[config.mk]
export PLATFORM = ihp-sg13g2
export DESIGN_NAME = instr_fetch_unit_flat
export DESIGN_NICKNAME = d
export VERILOG_FILES = /design/src/rtl/instr_fetch_unit_if.sv /design/src/rtl/instr_fetch_unit.sv /design/src/flat_wrapper.sv
export SDC_FILE = /design/constraint.sdc
export NUM_CORES = 1
export LEC_CHECK = 0
export ABC_AREA = 1
export BUFFER_PORTS_ARGS = -buffer_cell sg13g2_buf_2
export CORE_UTILIZATION = 30
export CTS_CLUSTER_SIZE = 4
export DETAILED_ROUTE_END_ITERATION = 10
export PLACE_DENSITY = 0.59
export SLEW_MARGIN = 20
export SYNTH_ARGS = -nofsm -noshare
export SYNTH_HDL_FRONTEND = slang
export SYNTH_SLANG_ARGS = --single-unit
export TNS_END_PERCENT = 20
[constraint.sdc]
create_clock -name clk_i -period 3.2 [get_ports clk_i]
set_clock_uncertainty 0.05 [all_clocks]
set_input_delay 0.32 -clock clk_i [delete_from_list [all_inputs] [get_ports clk_i]]
set_output_delay 0.32 -clock clk_i [all_outputs]
set_load 0.01 [all_outputs]
[src/rtl/instr_fetch_unit_if.sv]
// Fetch-stage bus: instruction-memory port, execute redirect, and the decode handshake.
// The master modport is the fetch unit; slave is the memory/execute/decode side.
interface instr_fetch_unit_if;
  logic [31:0] imem_addr_o;
  logic [31:0] imem_data_i;
  logic        redirect_valid_i;
  logic [31:0] redirect_pc_i;
  logic        instr_valid_o;
  logic        instr_ready_i;
  logic [31:0] instr_o;
  logic [31:0] instr_pc_o;
  logic        fetch_done_o;

  modport master (
    output imem_addr_o,
    input  imem_data_i,
    input  redirect_valid_i,
    input  redirect_pc_i,
    output instr_valid_o,
    input  instr_ready_i,
    output instr_o,
    output instr_pc_o,
    output fetch_done_o
  );

  modport slave (
    input  imem_addr_o,
    output imem_data_i,
    output redirect_valid_i,
    output redirect_pc_i,
    input  instr_valid_o,
    output instr_ready_i,
    input  instr_o,
    input  instr_pc_o,
    input  fetch_done_o
  );
endinterface

[src/rtl/instr_fetch_unit.sv]
// RV32I fetch stage: PC register, combinational imem address, and a small circular
// buffer of {pc, instr} entries drained by decode; redirects flush and re-steer.
module instr_fetch_unit #(
  parameter logic [31:0] RESET_PC = 32'h0000_0000,
  parameter int unsigned MEM_SIZE = 80,
  parameter int unsigned DEPTH    = 2
) (
  input logic                  clk_i,
  input logic                  rst_i,
  instr_fetch_unit_if.master   bus
);

  localparam int unsigned PtrW  = $clog2(DEPTH);
  localparam int unsigned CntW  = $clog2(DEPTH + 1);
  localparam logic [31:0] Limit = 32'(MEM_SIZE * 4);
  localparam logic [31:0] Nop   = 32'h0000_0013;

  logic [31:0]     pc_q, pc_d;
  logic [PtrW-1:0] rd_ptr_q, rd_ptr_d;
  logic [PtrW-1:0] wr_ptr_q, wr_ptr_d;
  logic [CntW-1:0] count_q, count_d;
  logic [31:0]     buf_pc_q    [DEPTH];
  logic [31:0]     buf_instr_q [DEPTH];

  logic in_range;
  logic pop;
  logic push;
  logic not_empty;

  always_comb begin
    not_empty = (count_q != '0);
    in_range  = (pc_q < Limit);
    pop       = not_empty & bus.instr_ready_i;
    // A full buffer still accepts a push when the head leaves this cycle.
    push      = in_range & ~bus.redirect_valid_i & ((count_q < CntW'(DEPTH)) | pop);
  end

  always_comb begin
    pc_d     = pc_q;
    rd_ptr_d = rd_ptr_q;
    wr_ptr_d = wr_ptr_q;
    count_d  = count_q;
    if (bus.redirect_valid_i) begin
      pc_d     = {bus.redirect_pc_i[31:2], 2'b00};
      rd_ptr_d = '0;
      wr_ptr_d = '0;
      count_d  = '0;
    end else begin
      if (push) begin
        pc_d     = pc_q + 32'd4;
        wr_ptr_d = wr_ptr_q + PtrW'(1);
      end
      if (pop) begin
        rd_ptr_d = rd_ptr_q + PtrW'(1);
      end
      count_d = count_q + CntW'(push) - CntW'(pop);
    end
  end

  always_ff @(posedge clk_i) begin
    if (rst_i) begin
      pc_q     <= RESET_PC;
      rd_ptr_q <= '0;
      wr_ptr_q <= '0;
      count_q  <= '0;
    end else begin
      pc_q     <= pc_d;
      rd_ptr_q <= rd_ptr_d;
      wr_ptr_q <= wr_ptr_d;
      count_q  <= count_d;
    end
  end

  // Entry contents need no reset; count gates visibility.
  always_ff @(posedge clk_i) begin
    if (push) begin
      buf_pc_q[wr_ptr_q]    <= pc_q;
      buf_instr_q[wr_ptr_q] <= bus.imem_data_i;
    end
  end

  always_comb begin
    bus.imem_addr_o   = pc_q;
    bus.instr_valid_o = not_empty;
    bus.instr_o       = Nop;
    bus.instr_pc_o    = 32'h0;
    if (not_empty) begin
      bus.instr_o    = buf_instr_q[rd_ptr_q];
      bus.instr_pc_o = buf_pc_q[rd_ptr_q];
    end
    bus.fetch_done_o = ~in_range & ~not_empty;
  end

endmodule
[src/flat_wrapper.sv]
// flat-port wrapper written by rule: the top's interface ports become plain ports
module instr_fetch_unit_flat 
#(
  parameter logic [31:0] RESET_PC = 32'h0000_0000,
  parameter int unsigned MEM_SIZE = 80,
  parameter int unsigned DEPTH    = 2
)
  (clk_i, rst_i, bus_imem_addr_o, bus_imem_data_i, bus_redirect_valid_i, bus_redirect_pc_i, bus_instr_valid_o, bus_instr_ready_i, bus_instr_o, bus_instr_pc_o, bus_fetch_done_o);
  instr_fetch_unit_if bus_i ();
  input logic clk_i;
  input logic rst_i;
  output wire logic [$bits(bus_i.imem_addr_o)-1:0] bus_imem_addr_o;
  input wire logic [$bits(bus_i.imem_data_i)-1:0] bus_imem_data_i;
  input wire logic [$bits(bus_i.redirect_valid_i)-1:0] bus_redirect_valid_i;
  input wire logic [$bits(bus_i.redirect_pc_i)-1:0] bus_redirect_pc_i;
  output wire logic [$bits(bus_i.instr_valid_o)-1:0] bus_instr_valid_o;
  input wire logic [$bits(bus_i.instr_ready_i)-1:0] bus_instr_ready_i;
  output wire logic [$bits(bus_i.instr_o)-1:0] bus_instr_o;
  output wire logic [$bits(bus_i.instr_pc_o)-1:0] bus_instr_pc_o;
  output wire logic [$bits(bus_i.fetch_done_o)-1:0] bus_fetch_done_o;
  assign bus_imem_addr_o = bus_i.imem_addr_o;
  assign bus_i.imem_data_i = bus_imem_data_i;
  assign bus_i.redirect_valid_i = bus_redirect_valid_i;
  assign bus_i.redirect_pc_i = bus_redirect_pc_i;
  assign bus_instr_valid_o = bus_i.instr_valid_o;
  assign bus_i.instr_ready_i = bus_instr_ready_i;
  assign bus_instr_o = bus_i.instr_o;
  assign bus_instr_pc_o = bus_i.instr_pc_o;
  assign bus_fetch_done_o = bus_i.fetch_done_o;
  instr_fetch_unit #(.RESET_PC(RESET_PC), .MEM_SIZE(MEM_SIZE), .DEPTH(DEPTH)) u_core (.clk_i(clk_i), .rst_i(rst_i), .bus(bus_i));
endmodule
== After elaboration in Yosys (flattened, before gate mapping) ==
Memories as Yosys holds them, arrays and structs flattened. A register that Yosys moved wholly into a read port is not among the register bits.
Cells that the tools add are included.
Cells by class
  order comparisons: 2
  $add $sub $neg: 5
  mux-type cells: 10
  reduce and logical (&&, ||, !) cells: 3
  bitwise logic cells: 8
Operators with widths (number)
  32-bit 2-to-1 mux: 4
  32-bit by 3-bit adder with 32-bit output (second input constant): 1
  32-bit by 9-bit less-than comparator with 1-bit output (second input constant): 1
  1-bit 2-to-1 mux: 6
  1-bit bitwise AND: 4
  2-bit nonzero test: 2
  1-bit NOT: 3
  1-bit adder (second input constant): 2
  2-bit by 1-bit adder with 2-bit output: 1
  2-bit less-than comparator (second input constant): 1
  2-bit OR reduction: 1
  2-bit by 1-bit subtractor with 2-bit output: 1
  1-bit OR: 1
Word-level totals
  memories kept: 2
  output and inout bits: 98
  memory bits (writable): 128
  flip-flop bits (word level): 36
  word-level logic and storage cells: 35
  input port bits: 68
Memories
  u_core.buf_instr_q: words 2, width 32, read ports 1, clocked after memory_dff 1, write ports 1, RTL line instr_fetch_unit.sv:23  | logic [31:0] buf_instr_q [DEPTH];
  u_core.buf_pc_q: words 2, width 32, read ports 1, clocked after memory_dff 1, write ports 1, RTL line instr_fetch_unit.sv:22  | logic [31:0] buf_pc_q [DEPTH];

== Longest topological paths before layout ==
Gate-level depths: netlist of the first run.
  depth after elaboration: 6
  depth in mapped cells: 12
  depth with buffers taken out: 10

== Least setup slack after synthesis of the first run ==
OpenSTA, ideal clock, no wires.
  path type: register -> register
  start: register u_core.pc_q[6] (netlist: u_core.bus.imem_addr_o[6])
  end: memory u_core.buf_instr_q[1][10]
  path slack: 1.989 ns
  buffers on the path: 4
  stages on the path, launching flop included: 12
  library setup time: 0.126 ns
  clock period less this slack: 1.211 ns
  data required time: 3.024 ns
  arrival: 1.035 ns
  cells stage by stage: dfrbpq_1 buf_4 o21ai_1 nand2_1 nor3_2 nand2_2 nor2b_2 buf_4 buf_16 buf_8 nand2_1 o21ai_1
On the way
  cells in the longest elaborated chain, start to end: 5
RTL lines
  start, declared: RTL line instr_fetch_unit.sv:18  | logic [31:0] pc_q, pc_d;
  start signal, assigned: RTL line instr_fetch_unit.sv:67  | pc_q <= pc_d;
  32-bit by 9-bit less-than comparator with 1-bit output: RTL line instr_fetch_unit.sv:32  | in_range = (pc_q < Limit);
  1-bit bitwise AND (2 in a row): RTL line instr_fetch_unit.sv:35  | push = in_range & ~bus.redirect_valid_i & ((count_q < CntW'(DEPTH)) | pop);
  1-bit 2-to-1 mux: RTL line instr_fetch_unit.sv:76  | if (push) begin
  1-bit 2-to-1 mux (not written as such): RTL line instr_fetch_unit.sv:78  | buf_instr_q[wr_ptr_q] <= bus.imem_data_i;
  end, declared: RTL line instr_fetch_unit.sv:23
Every way passes these cells.

== Worst setup path in the final report of the first run ==
  start: register u_core.count_q[1]
  end: output bus_instr_o[22]
On the way
  cells in the longest elaborated chain, start to end: 2
RTL lines
  start, declared: RTL line instr_fetch_unit.sv:21  | logic [CntW-1:0] count_q, count_d;
  start signal, assigned: RTL line instr_fetch_unit.sv:70  | count_q <= count_d;
  2-bit nonzero test: RTL line instr_fetch_unit.sv:31  | not_empty = (count_q != '0);
  32-bit 2-to-1 mux: RTL line instr_fetch_unit.sv:87  | if (not_empty) begin
  end, declared: RTL line flat_wrapper.sv:18  | output wire logic [$bits(bus_i.instr_o)-1:0] bus_instr_o;
Every way passes these cells.

==> qor.txt, run 1 <==
===============================================================================================
Post-CTS repair timing setup buffer count ........................................            0
Hold violation total from the final report .......................................            0
Port bufs ........................................................................          159
H-tree levels ....................................................................            5
Average footprint of a synthesized cell ..........................................    16.29 µm²
Number of hold buffers added after cts ...........................................            0
CORE AREA ........................................................................    43910 µm²
Detailed Place HPWL ..............................................................     20.71 mm
Cell with the most instances after synthesis ..................................... sg13g2_dfrbpq_1
Pins over their fanout limit .....................................................            1
Average vias per placed instance .................................................        4.886
Leakage power figure .............................................................      1747 nW
DR pass1 iterations ..............................................................            4
Remaining antenna violation count ................................................            0
Global-route wire length before repair ...........................................     40.91 mm
Crit end category ................................................................  output port
Setup TNS ........................................................................         0 ns
Maximum number of pins on one net before global-route repair .....................           17
Post-layout minimum cycle time ...................................................     2.072 ns
DRC violation total after the first TritonRoute iteration ........................          236
Cells on worst reg2reg path ......................................................           11
Number of cells on the worst hold path ...........................................            2
Library cell with the largest summed area after synthesis ........................ sg13g2_dfrbpq_1
Count of distinct cell types in the synthesized netlist ..........................           26
Critical Path Max Stage Delay ....................................................      0.25 ns
Synth top area cells ............................................................. sg13g2_dfrbpq_1 (58%), sg13g2_o21ai_1 (7.8%), sg13g2_nand2_1 (6.5%), sg13g2_nor2_1 (5.6%), sg13g2_inv_1 (4.7%)
Most used flip-flop cell after synthesis ......................................... sg13g2_dfrbpq_1
Most prevalent standard cell on the critical path ................................ sg13g2_buf_1
Cts repair resizes ...............................................................            0
Top cells by instance count after synthesis ...................................... sg13g2_dfrbpq_1 (159), sg13g2_nand2_1 (120), sg13g2_inv_1 (117), sg13g2_o21ai_1 (115), sg13g2_nor2_1 (103)
Rel. slew slack ..................................................................       0.8960
Number of gates on the worst path with buffers counted ...........................            8
Outcome .......................................................................... complete, but fails checks
Die area .........................................................................    60790 µm²
Number of tap cells added at floorplan ...........................................            0
Clock root cell .................................................................. sg13g2_buf_8
Max Cap Violations ...............................................................            0
Placement row count ..............................................................           55
Series of cell instances along the critical path ................................. nor2_1 -> inv_1 -> buf_1 -> buf_1 -> buf_1 -> o21ai_1 -> a21oi_1 -> buf_2
Synth Warn # .....................................................................            1
Floorplan die width ..............................................................     246.6 µm
Fraction of final layout cells sized beyond drive strength 1 .....................       0.1780
Hold Crit Class .................................................................. primary input to register
Clock buffer count from CTS ......................................................           49
Required time reported for the critical path endpoint ............................      2.83 ns
Data arrival time of the critical path ...........................................      1.70 ns
Crit-path max FO .................................................................            8
Post-synthesis to final-layout area growth .......................................       29.08%
Total power draw .................................................................     5.446 mW
Startpoint type of the worst setup path ..........................................     register
FF+latch count, synth ............................................................          159
Overflow left after global routing ...............................................            0
Fraction of the yosys area taken by sequential cells .............................       0.5802
Post-DP Area .....................................................................    15820 µm²
Post-layout instance count excluding filler cells ................................         1208
Average wire per cell in the routed design .......................................     21.79 µm
Peak clock frequency supported by timing .........................................   0.4827 GHz
RSZ-0062 raised after global routing .............................................        false
Final cell area excluding filler cells ...........................................    17330 µm²
Vias in the first global route ...................................................         6445
Terminus of the critical flop-to-flop path ....................................... u_core.buf_instr_q[0][17]$_DFFE_PP_
Global-route total usage across every layer ......................................      0.05814
Power density relative to cell area .............................................. 314.2 nW/µm²
Top cell type's share of synthesized area ........................................       0.5802
Final Setup Violations ...........................................................            0
Post-Syn Area ....................................................................    13430 µm²
Number of antenna violations at the first check in global routing ................            0
Failing checks ................................................................... fanout limit
Last weighted congestion value of the routability-driven placer ..................       0.5646
# diodes .........................................................................            0
Crit path to ..................................................................... bus_instr_o[22]
DP Cell Count ....................................................................         1158
Worst path slowest cell .......................................................... sg13g2_buf_1
Final-report max-slew violation count ............................................            0
Slew @ Worst Pin .................................................................    0.2608 ns
Period Utilization, post-route ...................................................       0.6474
Vias post-DR .....................................................................         5902
Kind of cell adding the most delay to the critical path .......................... buffers and inverters
Floorplan die height .............................................................     246.6 µm
Total clock sinks ................................................................          159
Effective utilization at floorplan ...............................................       0.3058
Clock input transition at the sequential cells of the worst setup and hold paths .      0.03 ns
Clock tree from TritonCTS ........................................................        built
Critical Setup Path Class ........................................................ register to output port
First element of the critical path ............................................... u_core.count_q[1]$_SDFF_PP0_
Later-pin clock latency in the skew report .......................................      0.37 ns
I/O Pins .........................................................................          166
CTS max path bufs ................................................................            3
CP Buf/Inv Count .................................................................            5
Total Routed Length ..............................................................     26.32 mm
Worst VDD drop ...................................................................     4.791 mV
Residual DRC count ...............................................................            0
Post-Synthesis Cells .............................................................          824
NumNets Final ....................................................................         1277
Register-to-register setup slack .................................................      1.30 ns
Source of the worst register-to-register timing path ............................. u_core.bus.imem_addr_o[6]$_SDFFE_PP0P_
===============================================================================================
[layout make-up]
| class | count | area [µm²] |
|---|---|---|
| sequential | 159 | 7789 |
| tie | 163 | 1183 |
| clock inverter | 1 | 5.443 |
| inverter | 118 | 644.1 |
| timing repair buffer | 234 | 1990 |
| clock buffer | 49 | 1504 |
| fill | 2800 | 26580 |
| multi-input combinational | 484 | 4215 |
[sequential cells by signal, summed over array words and instances (netlist names), named ones only]
| register | cells |
|---|---|
| u_core.rd_ptr_q | 1 |
| u_core.wr_ptr_q | 1 |
| u_core.count_q | 2 |
| u_core.buf_pc_q | 60 |
| u_core.buf_instr_q | 64 |
| u_core.bus.imem_addr_o | 30 |
[through the flow]
stage               setup WS [ns]    util  hold WS (ns)
detailed placement          1.268  0.3603        0.2165
finish                      1.128  0.3947       0.05903
CTS                         1.037  0.3947       0.03383
global placement            1.283  0.3603        0.2138
global route               0.8735  0.3947       0.03893
floorplan                   1.989       -        0.2027
[worst min-delay path by stage]
stage | start | end | slack (ns)
2_1_floorplan | u_core.buf_pc_q[1][10]$_DFFE_PP_ | u_core.buf_pc_q[1][10]$_DFFE_PP_ | 0.20
3_3_place_gp | u_core.buf_pc_q[1][23]$_DFFE_PP_ | u_core.buf_pc_q[1][23]$_DFFE_PP_ | 0.21
3_5_place_dp | u_core.buf_pc_q[1][31]$_DFFE_PP_ | u_core.buf_pc_q[1][31]$_DFFE_PP_ | 0.22
4_1_cts | rst_i | u_core.bus.imem_addr_o[11]$_SDFFE_PP0P_ | 0.03
5_1_grt | rst_i | u_core.bus.imem_addr_o[11]$_SDFFE_PP0P_ | 0.04
6_report | rst_i | u_core.bus.imem_addr_o[11]$_SDFFE_PP0P_ | 0.06
[logic make-up after synthesis]
group                     share of synthesized area
AOI/OAI and AO/OA                            0.1555
xor gates and xnor gates                   0.005406
buffers and inverters                        0.1049
DFF                                          0.5802
other                                      0.001081
and+or+nand+nor                              0.1530
[per-layer routing]
layer,up-vias,wire [µm],GRT usage
Metal1,3376,-,-
Metal2,2485,13110,0.1280
Metal3,38,13130,0.1062
Metal4,3,69,0
Metal5,-,12,0
[layout by cell type, fill, tap and decap left out, types with 4 or more instances in the layout]
master / instances
sg13g2_o21ai_1: 115
sg13g2_nand3_1: 10
sg13g2_xnor2_1: 5
sg13g2_dfrbpq_1: 159
sg13g2_nor2b_1: 26
sg13g2_buf_8: 33
sg13g2_buf_16: 16
sg13g2_tielo: 4
sg13g2_inv_1: 118
sg13g2_a21oi_1: 46
sg13g2_buf_1: 73
sg13g2_a22oi_1: 23
sg13g2_nor2_1: 103
sg13g2_nand2_1: 120
sg13g2_a221oi_1: 26
sg13g2_tiehi: 159
sg13g2_buf_2: 161
[power by group]
part | switching, mW | internal (mW)
Clock | 0.658 | 1.48
Sequential | 0.0550 | 2.92
Combinational | 0.189 | 0.137
Note: power is estimated with default switching activity, not from simulation.
==> inputs of run 2 (changes only) <==
- ABC_AREA: 1 -> 0
- PLACE_DENSITY: 0.59 -> 0.61
- clock period: 3.2 -> 1.9 ns (I/O delays scaled with it)
==> run 2 against run 1 <==
The flow still finishes with violations (fanout limit); core utilization is 3.3 points higher; synthesized area down 2.8%; non-clock buffer count up 57; total power is 69% higher; worst setup slack lost 0.92 ns; highest routed layer is now Metal4.
==> qor.txt, run 2 <==
===============================================================================================
Outcome .......................................................................... complete, but fails checks
Failing checks ................................................................... fanout limit
Cell with the most instances after synthesis ..................................... sg13g2_dfrbpq_1
Area occupied by registers .......................................................     7791 µm²
Metal2 Wirelength ................................................................     13.86 mm
Floorplan die width ..............................................................     243.6 µm
Post-synthesis to final-layout area growth .......................................       39.21%
RSZ-0062 raised after global routing .............................................        false
Fraction of the yosys area taken by sequential cells .............................       0.5967
Footprint of the multi-input gates ...............................................     4592 µm²
Synth Warn # .....................................................................            1
Post-layout minimum cycle time ...................................................     1.692 ns
Port bufs ........................................................................          159
Terminus of the critical flop-to-flop path ....................................... u_core.bus.imem_addr_o[3]$_SDFFE_PP0P_
Die area .........................................................................    59340 µm²
Final cell area excluding filler cells ...........................................    18170 µm²
Clock buffer count from CTS ......................................................           49
Count of fill cells added during filler insertion ................................         2538
Most common cell after layout, fill and taps aside ............................... sg13g2_buf_2
Post-Syn Area ....................................................................    13050 µm²
Global-route total usage across every layer ......................................      0.05937
Highest-count cells in the layout ignoring fill and taps ......................... sg13g2_buf_2 (171), sg13g2_tiehi (159), sg13g2_dfrbpq_1 (158), sg13g2_nand2_1 (83), sg13g2_mux2_1 (78)
Metal4 Wirelength ................................................................       277 µm
Post-Synthesis Cells .............................................................          650
Total Routed Length ..............................................................     26.37 mm
Average vias per placed instance .................................................        5.024
Peak clock frequency supported by timing .........................................   0.5910 GHz
Sum of Metal3 wire segment lengths after detailed routing ........................     12.23 mm
Post-Place Worst Slack ...........................................................   0.07849 ns
Vias in the first global route ...................................................         6004
Crit path to ..................................................................... u_core.bus.imem_addr_o[3]$_SDFFE_PP0P_
Most used flip-flop cell after synthesis ......................................... sg13g2_dfrbpq_1
Hold Crit Class .................................................................. primary input to register
Util after Layout ................................................................       0.4274
First element of the critical path ............................................... u_core.bus.imem_addr_o[6]$_SDFFE_PP0P_
Remaining antenna violation count ................................................            0
Final Setup Violations ...........................................................            0
Rel. slew slack ..................................................................       0.8906
Vias post-DR .....................................................................         5531
# diodes .........................................................................            0
CTS max path bufs ................................................................            3
Crit-path max FO .................................................................            6
Fraction of final layout cells sized beyond drive strength 1 .....................       0.2134
Max Cap Violations ...............................................................            0
Average footprint of a synthesized cell ..........................................    20.08 µm²
Critical Setup Path Class ........................................................ register to register
Clock tree from TritonCTS ........................................................        built
Leakage power figure .............................................................      1641 nW
DR pass1 iterations ..............................................................            4
Clock root cell .................................................................. sg13g2_buf_8
Synth top area cells ............................................................. sg13g2_dfrbpq_1 (60%), sg13g2_mux2_1 (11%), sg13g2_a21oi_1 (5.3%), sg13g2_nand2_1 (4.6%), sg13g2_nand2b_1 (4.4%)
Final-report max-slew violation count ............................................            0
Library cell with the largest summed area after synthesis ........................ sg13g2_dfrbpq_1
Top cell type's share of synthesized area ........................................       0.5967
Detailed Place HPWL ..............................................................     19.27 mm
Residual DRC count ...............................................................            0
Power density relative to cell area .............................................. 505.0 nW/µm²
Floorplan die height .............................................................     243.6 µm
Data arrival time of the critical path ...........................................      1.89 ns
CORE AREA ........................................................................    42520 µm²
Number of tap cells added at floorplan ...........................................            0
Required time reported for the critical path endpoint ............................      2.10 ns
Metal4 demand-to-capacity share in global routing ................................            0
Post-DP Area .....................................................................    15640 µm²
Effective utilization at floorplan ...............................................       0.3070
I/O Pins .........................................................................          166
Last weighted congestion value of the routability-driven placer ..................       0.5827
Count of distinct cell types in the synthesized netlist ..........................           28
Pins over their fanout limit .....................................................            1
Final worst slack ................................................................    0.2079 ns
Setup TNS ........................................................................         0 ns
Global-route wire length before repair ...........................................     40.57 mm
Crit end category ................................................................     register
Register name with the most flops ................................................ u_core.buf_instr_q
Slew @ Worst Pin .................................................................    0.2743 ns
Register-to-register setup slack .................................................      0.21 ns
Metal3 GRT Util ..................................................................       0.1021
Cells on worst reg2reg path ......................................................            7
Source of the worst register-to-register timing path ............................. u_core.bus.imem_addr_o[6]$_SDFFE_PP0P_
Later-pin clock latency in the skew report .......................................      0.37 ns
NumNets Final ....................................................................         1170
Metal2 Usage GRT .................................................................       0.1385
Placement row count ..............................................................           54
Period Utilization, post-route ...................................................       0.8906
Clock input transition at the sequential cells of the worst setup and hold paths .      0.03 ns
Number of antenna violations at the first check in global routing ................            0
Total clock sinks ................................................................          159
Top cells by instance count after synthesis ...................................... sg13g2_dfrbpq_1 (159), sg13g2_nand2_1 (83), sg13g2_mux2_1 (78), sg13g2_a21oi_1 (76), sg13g2_nand2b_1 (64)
H-tree levels ....................................................................            5
Hold violation total from the final report .......................................            0
Average wire per cell in the routed design .......................................     23.95 µm
Maximum number of pins on one net before global-route repair .....................           17
Overflow left after global routing ...............................................            0
DRC violation total after the first TritonRoute iteration ........................          258
Max reg flops ....................................................................           64
Startpoint type of the worst setup path ..........................................     register
Most utilized layer in the global route result ...................................       Metal2
FF+latch count, synth ............................................................          159
Final-layout worst hold slack ....................................................   0.03577 ns
Worst VDD drop ...................................................................     6.659 mV
===============================================================================================
==> run 2: changes by cell type after synthesis, moves of 20 or more <==
cell | previous run | this run
sg13g2_a221oi_1 | 26 | 1
sg13g2_o21ai_1 | 115 | 12
sg13g2_mux2_1 | 0 | 78
sg13g2_nand2b_1 | 3 | 64
sg13g2_inv_1 | 117 | 9
sg13g2_a21oi_1 | 46 | 76
sg13g2_nor2b_1 | 26 | 46
sg13g2_nand2_1 | 120 | 83
sg13g2_nor2_1 | 103 | 22
==> run 2: worst max-delay path: stages, from the launching register on <==
cell,delay [ns]
sg13g2_dfrbpq_1,0.23
sg13g2_o21ai_1,0.24
sg13g2_nand4_1,0.19
sg13g2_nor2_2,0.09
sg13g2_buf_1,0.16
sg13g2_a21oi_1,0.09
sg13g2_a221oi_1,0.13
sg13g2_dlygate4sd3_1,0.39
==> run 2: final cells by class <==
class	count	share of cell area
inverter	9	0.002696
sequential	159	0.4287
clock buffer	49	0.08277
tie	163	0.06510
multi-input combinational	429	0.2527
timing repair buffer	291	0.1677
clock inverter	1	0.0002995
==> run 2: logic make-up after synthesis <==
logic type | share of synthesized area
xor+xnor | 0.008895
simple gates | 0.1589
other cells | 0.001112
compound gates | 0.07473
mux | 0.1084
buf+inv | 0.05129
flops | 0.5967
==> run 2: metrics by stage <==
step | power, mW | instances
floorplan | 5.349 | 811
global placement | 5.492 | 989
detailed placement | 5.505 | 989
CTS | 9.258 | 1101
global route | 9.501 | 1101
finish | 9.178 | 1101
==> run 2: what timing repair did <==
action                                 4_1_cts  5_1_grt
endpoints found under the hold margin       93        0
setup buffers                                0        0
resized for setup                            0        4
setup endpoints to repair                    0       50
hold buffers                                62        0
==> run 2: report_power, final <==
part	internal [mW]	total (mW)	switching, mW
registers	4.93	5.03	0.108
clock network	2.50	3.63	1.13
logic	0.309	0.517	0.207
total	7.73	9.18	1.44
==> run 2: how the worst min path moves through the flow <==
stage                                                 from                                endpoint  slack [ns]  depth (start not counted)
final                                 bus_redirect_pc_i[8]  u_core.bus.imem_addr_o[8]$_SDFFE_PP0P_        0.04                          4
after global routing                  bus_redirect_pc_i[8]  u_core.bus.imem_addr_o[8]$_SDFFE_PP0P_        0.01                          4
after CTS                             bus_redirect_pc_i[8]  u_core.bus.imem_addr_o[8]$_SDFFE_PP0P_        0.01                          4
after detailed placement  u_core.buf_pc_q[1][20]$_DFFE_PP_        u_core.buf_pc_q[1][20]$_DFFE_PP_        0.22                          1
after global placement    u_core.buf_pc_q[1][24]$_DFFE_PP_        u_core.buf_pc_q[1][24]$_DFFE_PP_        0.22                          1
after floorplan           u_core.buf_pc_q[1][10]$_DFFE_PP_        u_core.buf_pc_q[1][10]$_DFFE_PP_        0.21                          1
==> run 2: metal layers <==
metal	share of wire	up-vias
Metal3	0.46	42
Metal1	-	3047
Metal5	0	-
Metal4	0.011	0
Metal2	0.53	2442
